===== src/rtl/div_pkg.sv =====
// div_pkg: shared definitions for the divider front-end stage.
//   state_t             - stage FSM state encoding
//   ZERO_RESULT_DEFAULT - quotient returned when the divisor is zero
//   INT_MIN             - most negative 32-bit two's-complement value
package div_pkg;

  typedef enum logic [2:0] {
    IDLE  = 3'd0,
    PREP  = 3'd1,
    ISSUE = 3'd2,
    WAIT  = 3'd3,
    FIX   = 3'd4,
    DONE  = 3'd5
  } state_t;

  localparam logic [31:0] ZERO_RESULT_DEFAULT = 32'hFFFF_FFFF;
  localparam logic [31:0] INT_MIN             = 32'h8000_0000;

endpackage


===== src/rtl/div_stage_lzc32.sv =====
// lzc32: combinational 32-bit leading-zero counter.
//   value - word to scan
//   count - number of leading zeros, 0..32 (32 means value == 0)
module lzc32 (
  input  logic [31:0] value,
  output logic [5:0]  count
);

  // Scan from LSB upward so the highest set bit is the last one to write
  // the count; an all-zero word falls through to 32.
  always_comb begin
    count = 6'd32;
    for (int i = 0; i < 32; i++) begin
      if (value[i]) begin
        count = 6'(31 - i);
      end
    end
  end

endmodule


===== src/rtl/div_stage.sv =====
// div_stage: request/response front-end for the 32-bit unsigned iterative
// divider. Converts signed/unsigned operands to magnitudes, handles the
// operand classes the divider cannot finish (b == 0, dividend >= 2^31,
// divisor >= 2^31) locally, and applies sign correction and flags.
//   clk, reset        - clock, asynchronous active-low reset
//   req_*             - request channel (valid/ready, a, b, signed)
//   rsp_*             - response channel (valid/ready, quotient, flags)
//   div_a/div_b/div_go       - operands and start pulse to the divider
//   div_c/div_available      - quotient and done pulse from the divider
module div_stage
  import div_pkg::*;
#(
  parameter logic [31:0] ZERO_RESULT = ZERO_RESULT_DEFAULT
) (
  input  logic        clk,
  input  logic        reset,
  input  logic        req_valid,
  output logic        req_ready,
  input  logic [31:0] req_a,
  input  logic [31:0] req_b,
  input  logic        req_signed,
  output logic        rsp_valid,
  input  logic        rsp_ready,
  output logic [31:0] rsp_q,
  output logic        rsp_is_zero,
  output logic        rsp_is_negative,
  output logic        rsp_div_zero,
  output logic        rsp_overflow,
  output logic [31:0] div_a,
  output logic [31:0] div_b,
  output logic        div_go,
  input  logic [31:0] div_c,
  input  logic        div_available
);

  state_t      state;
  logic        neg_a, neg_b, ovf;
  logic [31:0] mag_a, mag_b, q_hi, q_mag;

  logic        in_neg_a, in_neg_b;
  logic [5:0]  lz;
  logic [4:0]  k;
  logic [31:0] t_full, t_half, q_hi_full, q_hi_half, fix_q;

  assign in_neg_a = req_signed & req_a[31];
  assign in_neg_b = req_signed & req_b[31];

  lzc32 u_lzc (
    .value (mag_b),
    .count (lz)
  );

  // Split path for a dividend with bit 31 set: subtract the divisor aligned
  // to bit 31 (or one position lower if that is too big) so the residue the
  // divider sees is below 2^31, and keep the matching quotient bit aside.
  assign k         = lz[4:0];
  assign t_full    = mag_b << k;
  assign t_half    = t_full >> 1;
  assign q_hi_full = 32'd1 << k;
  assign q_hi_half = q_hi_full >> 1;

  assign fix_q = ovf ? INT_MIN : ((neg_a ^ neg_b) ? (32'd0 - q_mag) : q_mag);

  always_ff @(posedge clk or negedge reset) begin
    if (!reset) begin
      state           <= IDLE;
      req_ready       <= 1'b1;
      rsp_valid       <= 1'b0;
      rsp_q           <= '0;
      rsp_is_zero     <= 1'b0;
      rsp_is_negative <= 1'b0;
      rsp_div_zero    <= 1'b0;
      rsp_overflow    <= 1'b0;
      div_a           <= '0;
      div_b           <= '0;
      div_go          <= 1'b0;
      neg_a           <= 1'b0;
      neg_b           <= 1'b0;
      ovf             <= 1'b0;
      mag_a           <= '0;
      mag_b           <= '0;
      q_hi            <= '0;
      q_mag           <= '0;
    end else begin
      case (state)
        IDLE: begin
          if (req_valid) begin
            neg_a     <= in_neg_a;
            neg_b     <= in_neg_b;
            mag_a     <= in_neg_a ? (32'd0 - req_a) : req_a;
            mag_b     <= in_neg_b ? (32'd0 - req_b) : req_b;
            ovf       <= req_signed && (req_a == INT_MIN) && (req_b == 32'hFFFF_FFFF);
            req_ready <= 1'b0;
            state     <= PREP;
          end
        end
        PREP: begin
          // lz[5] is set only for a zero divisor.
          if (lz[5]) begin
            rsp_q           <= ZERO_RESULT;
            rsp_is_zero     <= (ZERO_RESULT == 32'd0);
            rsp_is_negative <= ZERO_RESULT[31];
            rsp_div_zero    <= 1'b1;
            rsp_overflow    <= 1'b0;
            rsp_valid       <= 1'b1;
            state           <= DONE;
          end else if (mag_b[31]) begin
            q_mag <= {31'd0, (mag_a >= mag_b)};
            state <= FIX;
          end else begin
            if (mag_a[31]) begin
              if (t_full <= mag_a) begin
                div_a <= mag_a - t_full;
                q_hi  <= q_hi_full;
              end else begin
                div_a <= mag_a - t_half;
                q_hi  <= q_hi_half;
              end
            end else begin
              div_a <= mag_a;
              q_hi  <= '0;
            end
            div_b  <= mag_b;
            div_go <= 1'b1;
            state  <= ISSUE;
          end
        end
        ISSUE: begin
          div_go <= 1'b0;
          state  <= WAIT;
        end
        WAIT: begin
          if (div_available) begin
            q_mag <= q_hi | div_c;
            state <= FIX;
          end
        end
        FIX: begin
          rsp_q           <= fix_q;
          rsp_is_zero     <= (fix_q == 32'd0);
          rsp_is_negative <= fix_q[31];
          rsp_div_zero    <= 1'b0;
          rsp_overflow    <= ovf;
          rsp_valid       <= 1'b1;
          state           <= DONE;
        end
        DONE: begin
          if (rsp_ready) begin
            rsp_valid <= 1'b0;
            req_ready <= 1'b1;
            state     <= IDLE;
          end
        end
        default: begin
          state <= IDLE;
        end
      endcase
    end
  end

endmodule


===== config.mk =====
export PLATFORM = ihp-sg13g2
export DESIGN_NAME = div_stage
export DESIGN_NICKNAME = d
export VERILOG_FILES = /design/src/rtl/div_pkg.sv /design/src/rtl/div_stage_lzc32.sv /design/src/rtl/div_stage.sv
export SDC_FILE = /design/constraint.sdc
export NUM_CORES = 1
export LEC_CHECK = 0
export ABC_AREA = 1
export BUFFER_PORTS_ARGS = -buffer_cell sg13g2_buf_2
export CORE_ASPECT_RATIO = 1.5
export CORE_MARGIN = 20
export CORE_UTILIZATION = 61
export DETAILED_ROUTE_END_ITERATION = 10
export HOLD_SLACK_MARGIN = 0.02
export PLACE_DENSITY = 0.83
export SLEW_MARGIN = 20
export SYNTH_ARGS = -nofsm -noshare
export SYNTH_HDL_FRONTEND = slang
export SYNTH_SLANG_ARGS = --single-unit

===== constraint.sdc =====
create_clock -name clk -period 5.1 [get_ports clk]
set_input_delay 0.765 -clock clk [delete_from_list [all_inputs] [get_ports clk]]
set_output_delay 0.765 -clock clk [all_outputs]
set_load 0.05 [all_outputs]

Word level (Yosys, flattened, before mapping)
Index checks and enable logic that the tools add are counted.

storage, ports and cells
  bits in registers = 236
  input bits = 102
  output and inout port bits = 103

cells by class
  add/subtract/negate cells = 5
  order comparisons = 2
  eq/ne operators = 14
  shift-type cells = 2
  multiplexer cells = 66
  bitwise logic cells = 6
  reductions and logical operators = 17

operator list
  kind                     number
  $mux W32                 12
  $mux W6                  32
  $pmux W32 S2             2
  $sub A1 B32 Y32 const A  3
  $eq A32 B32 Y1 const B   2
  $ge A32 B32 Y1           1
  $le A32 B32 Y1           1
  $logic_not A32 Y1        1
  $or A32 B32 Y32          1
  $shl A1 B5 Y32 const A   1
  $shl A32 B5 Y32          1
  $sub A32 B31 Y32         1
  $sub A32 B32 Y32         1
  $pmux W3 S6              1
  $mux W3                  5
  $reduce_and A3 Y1        5
  $ne A2 B2 Y1 const B     7
  $pmux W1 S2              6
  $reduce_bool A2 Y1       4
  $mux W1                  7
  $eq A3 B2 Y1 const B     2
  $eq A3 B3 Y1 const B     2
  $reduce_and A2 Y1        2
  $reduce_and A4 Y1        1
  other kinds (8)          11

Depth between registers and ports, before layout
  depth after elaboration = 36
  depth in mapped cells = 78
  depth with buffers taken out = 74

By module
A second synthesis with hierarchy kept.

unflattened totals
  cell total of the unflattened synthesis = 2656
  area total of the unflattened synthesis = 32440.5 sq um

by module, submodules not included
  module     instances  cells each  area an instance (sq um)
  div_stage  1          2554        31536.9
  lzc32      1          102         903.6

Worst setup path after synthesis
Ideal clock, no wire load.

  path type = register to register
  from = register mag_b[1]
  to = register div_a[27]
  setup time = 118 ps
  data arrival time = 4160 ps
  data required time = 4982 ps
  path slack = 822 ps
  cell stages (with the launch flop) = 77
  path buffers = 6
  period minus slack after synthesis = 4278 ps
  cell sequence = dfrbpq_1 -> buf_16 -> inv_8 -> nand2_2 -> nand2_2 -> nand2_2 -> nand2_2 -> nand2_2 -> nand2_2 -> nand2_2 -> nand2_2 -> nand2_2 -> nand2_2 -> nand2_2 -> nand2_2 -> nand2_2 -> nand2_2 -> nand2_2 -> [... 41 more ...] -> nand2_2 -> nand2_2 -> nand2_2 -> nand2_1 -> nand2_2 -> nand2_2 -> nand2_2 -> nand2_1 -> nand2_2 -> nand2_2 -> nand2_2 -> a21oi_2 -> buf_16 -> buf_8 -> nand2_1 -> o21ai_1 -> nand2_2 -> nand2_2

between the ends
  word-level cells in the longest chain between the ends = 35
  elaborated cells between the ends (all ways) = 39
  those cells by class = 2 x add/sub; 1 x order compare; 1 x shift; 33 x mux; 1 x bitwise; 1 x reduce/logical

RTL lines
  what                                            RTL line               text
  start, declared                                 div_stage.sv:38        logic [31:0] mag_a, mag_b, q_hi, q_mag;
  start signal, assigned                          div_stage.sv:91        mag_b <= in_neg_b ? (32'd0 - req_b) : req_b;
  $mux W6 (31 in series)                          div_stage_lzc32.sv:14  if (value[i]) begin
  $shl A32 B5 Y32                                 div_stage.sv:57        assign t_full = mag_b << k;
  $sub A32 B31 Y32, or another cell as far along  div_stage.sv:116       div_a <= mag_a - t_half;
  $mux W32                                        div_stage.sv:112       if (t_full <= mag_a) begin
  $mux W32                                        div_stage.sv:111       if (mag_a[31]) begin
  end signal, assigned                            div_stage.sv:113       div_a <= mag_a - t_full;
  end signal, assigned                            div_stage.sv:116
  end signal, assigned                            div_stage.sv:120       div_a <= mag_a;
  end, declared                                   div_stage.sv:29        output logic [31:0] div_a,

Several ways; a longest one is shown, not always the timed one.
A chain may end at the register's enable or synchronous reset.

Worst setup path after layout
  from = register mag_b[2]
  to = register div_a[3]

between the ends
  word-level cells in the longest chain between the ends = 34
  elaborated cells between the ends (all ways) = 38
  those cells by class = 2 x add/sub; 1 x order compare; 1 x shift; 32 x mux; 1 x bitwise; 1 x reduce/logical

RTL lines
  what                                            RTL line
  $mux W6 (30 in series)                          div_stage_lzc32.sv:14
  $shl A32 B5 Y32                                 div_stage.sv:57
  $sub A32 B31 Y32, or another cell as far along  div_stage.sv:116
  $mux W32                                        div_stage.sv:112
  $mux W32                                        div_stage.sv:111

Several ways; a longest one is shown, not always the timed one.

==> flow_metrics.tcl <==
set metrics [dict create \
    num_vias 19794 \
    crit_top_cell "nand2_2" \
    dr.pass1.iters 5 \
    drive_gt1_frac 0.1892 \
    grt_antenna_before_repair 0 \
    ys_warn_count 1 \
    io_pins 205 \
    io_buffers 203 \
    setup_viol 0 \
    drv_slew 0 \
    grt_pass1_wl_um 118700 \
    gp_congestion 0.5955 \
    cts_buffers 39 \
    fin_crit_ns 5.091 \
    crit_path_max_incr_delay_ns 0.25 \
    outcome "complete, no violations" \
    core-area_um2 54300 \
    dieArea_um2 76140 \
    clock_latency_ns 0.27 \
    synth-seq-cells 235 \
    seq_area_frac_synth 0.3411 \
    drc 0 \
    post-place-ws_ns 0.07675 \
    synthFlopType "dfrbpq_1" \
    fin_worst_skew_ns 0.01130 \
    path_class "flip-flop to flip-flop" \
    cts_tree "done" \
    path_max_fanout 8 \
    nWellTaps 0 \
    rows 75 \
    hold_ws_ns 0.2883 \
    syn-num-nets 2649 \
    clock_sinks 235 \
    final_cells 2955 \
    clock.fmax_ghz 0.1964 \
    gr-total-overflow 0 \
    clkTransAtPathRegs_ns 0.02 \
    die_w_um 232.1 \
    maxCapViolCount 0 \
    post_drt_wl_per_cell_um 28.23 \
    postSynthCellCount 2547 \
    cts_hold_buf 0 \
    yosysMostFrequentCell "nand2_1" \
    ant_nets 0 \
    critical_path_arrival_ns 5.21 \
    hold_viol 0 \
    clock_path_buffers 3 \
    crit_path_end_kind "flip-flop" \
    grtUsageTotal 0.1325 \
    htree_levels 3 \
    synth_common_cells "305 x nand2_1, 292 x nor2_1, 268 x inv_1, 249 x o21ai_1, 235 x dfrbpq_1" \
    drt-initial-drc-count 1960 \
    area_delta_synth_final_pct 9.713 \
    yosysTopAreaCell "dfrbpq_1" \
    synthesis.area_um2 33750 \
    synth_top_area_share 0.3411 \
    cpMaxStageDelayCell "dfrbpq_2" \
    initial_utilization 0.6217 \
    crit_family "simple AND/OR/NAND/NOR gates" \
    hp-class "flip-flop to flip-flop" \
    grt_max_degree 9 \
    hpwl_um 64030 \
    dp.cells 2762 \
    clockRootBuffer "buf_16" \
    antenna_cells 0 \
    post-route-period-util 0.9982 \
    ys_types 41 \
    worstMarginPinSlew_ns 0.7189 \
    synthTopCellsByArea "dfrbpq_1 34%, o21ai_1 6.7%, nand2_1 6.6%" \
    finalNetCount 3056 \
    vias_per_cell 6.698 \
    slew_headroom 0.7133 \
    startpoint_type "flip-flop" \
    grt_pass1_vias 16576 \
    rsz0062_at_grt "true" \
    drv_fanout 0 \
    synth.avg_cell_area_um2 13.25 \
    setup_ws_ns 0.009001 \
    die_y_um 328.1 \
    drt_wl_total_um 83410 \
    critical_path_buf_inv_count 7 \
    crit_required_ns 5.21 \
]
[through the flow]
stage                     area [µm²]  setup TNS [ns]  utilization
after detailed placement       33690               0       0.6204
after floorplan                33750               0            -
after CTS                      35610               0       0.6558
after global placement         33690               0       0.6204
final                          37030               0       0.6820
after global routing           37030          -13.76       0.6820
[final timing paths]
check / depth (start not counted) / end / slack (ns) / start
min in group asynchronous: 1 / mag_a[17] / 0.72 / reset
max reg2reg: 74 / div_a[3] / 0.009 / mag_b[2]
min: 1 / div_a[31] / 0.29 / div_a[31]
min reg2reg: 1 / div_a[31] / 0.29 / div_a[31]
max in group asynchronous: 6 / q_mag[6] / 3.14 / reset
max: 74 / div_a[3] / 0.009 / mag_b[2]
[registers in the layout, summed over array words and instances (netlist names), 3 cells and up]
signal / count
rsp_q: 32
mag_b: 32
state: 3
div_a: 32
q_hi: 32
div_b: 31
q_mag: 32
mag_a: 32
[metal layers]
layer / vias to the layer above / wire length, µm / global-route usage / part of all wire
Metal2: 8915 / 39620 / 0.3610 / 0.48
Metal5: - / 54 / 0 / 0.00065
Metal4: 18 / 13400 / 0.02362 / 0.16
Metal1: 9248 / - / - / -
Metal3: 1613 / 30340 / 0.1700 / 0.36
[final cells by class]
cell class / count / area [µm²]
clock buffer: 42 / 1905
fill: 2637 / 17260
inverter: 319 / 1960
multi-input combinational: 1795 / 16860
sequential: 235 / 11520
tie: 1 / 7.258
timing repair buffer: 563 / 4781
[cell usage in the layout (no fill, tap or decap), types with 58 or more instances in the layout]
cell type,synthesis,layout
nor2_1,292,289
nand2_1,305,286
dfrbpq_1,235,233
a21oi_1,201,199
a22oi_1,73,73
nand2_2,141,160
inv_1,268,268
nand3_1,164,164
buf_2,3,217
buf_1,98,328
xnor2_1,58,58
o21ai_1,249,249
[timing repair]
| action | 4_1_cts | 5_1_grt |
|---|---|---|
| setup buffers | 2 | 153 |
| endpoints found under the hold margin | 0 | 0 |
| pin swaps | 0 | 41 |
| resized for setup | 0 | 63 |
| endpoints found under the setup margin | 1 | 63 |
[cells by family (layout without fill, tap and decap cells)]
| group | after synthesis | in the layout | synth area share |
|---|---|---|---|
| mux | 15 | 15 | 0.008118 |
| other cells | 1 | 1 | 0.0002150 |
| xor+xnor | 96 | 96 | 0.04129 |
| flops | 235 | 235 | 0.3411 |
| compound gates | 571 | 571 | 0.1646 |
| simple gates | 1113 | 1113 | 0.2828 |
| buf+inv | 516 | 924 | 0.1618 |
Power is left out: the tool's default activity adds up to more than one toggle a clock period on the data nets, which glitch-free logic cannot reach.
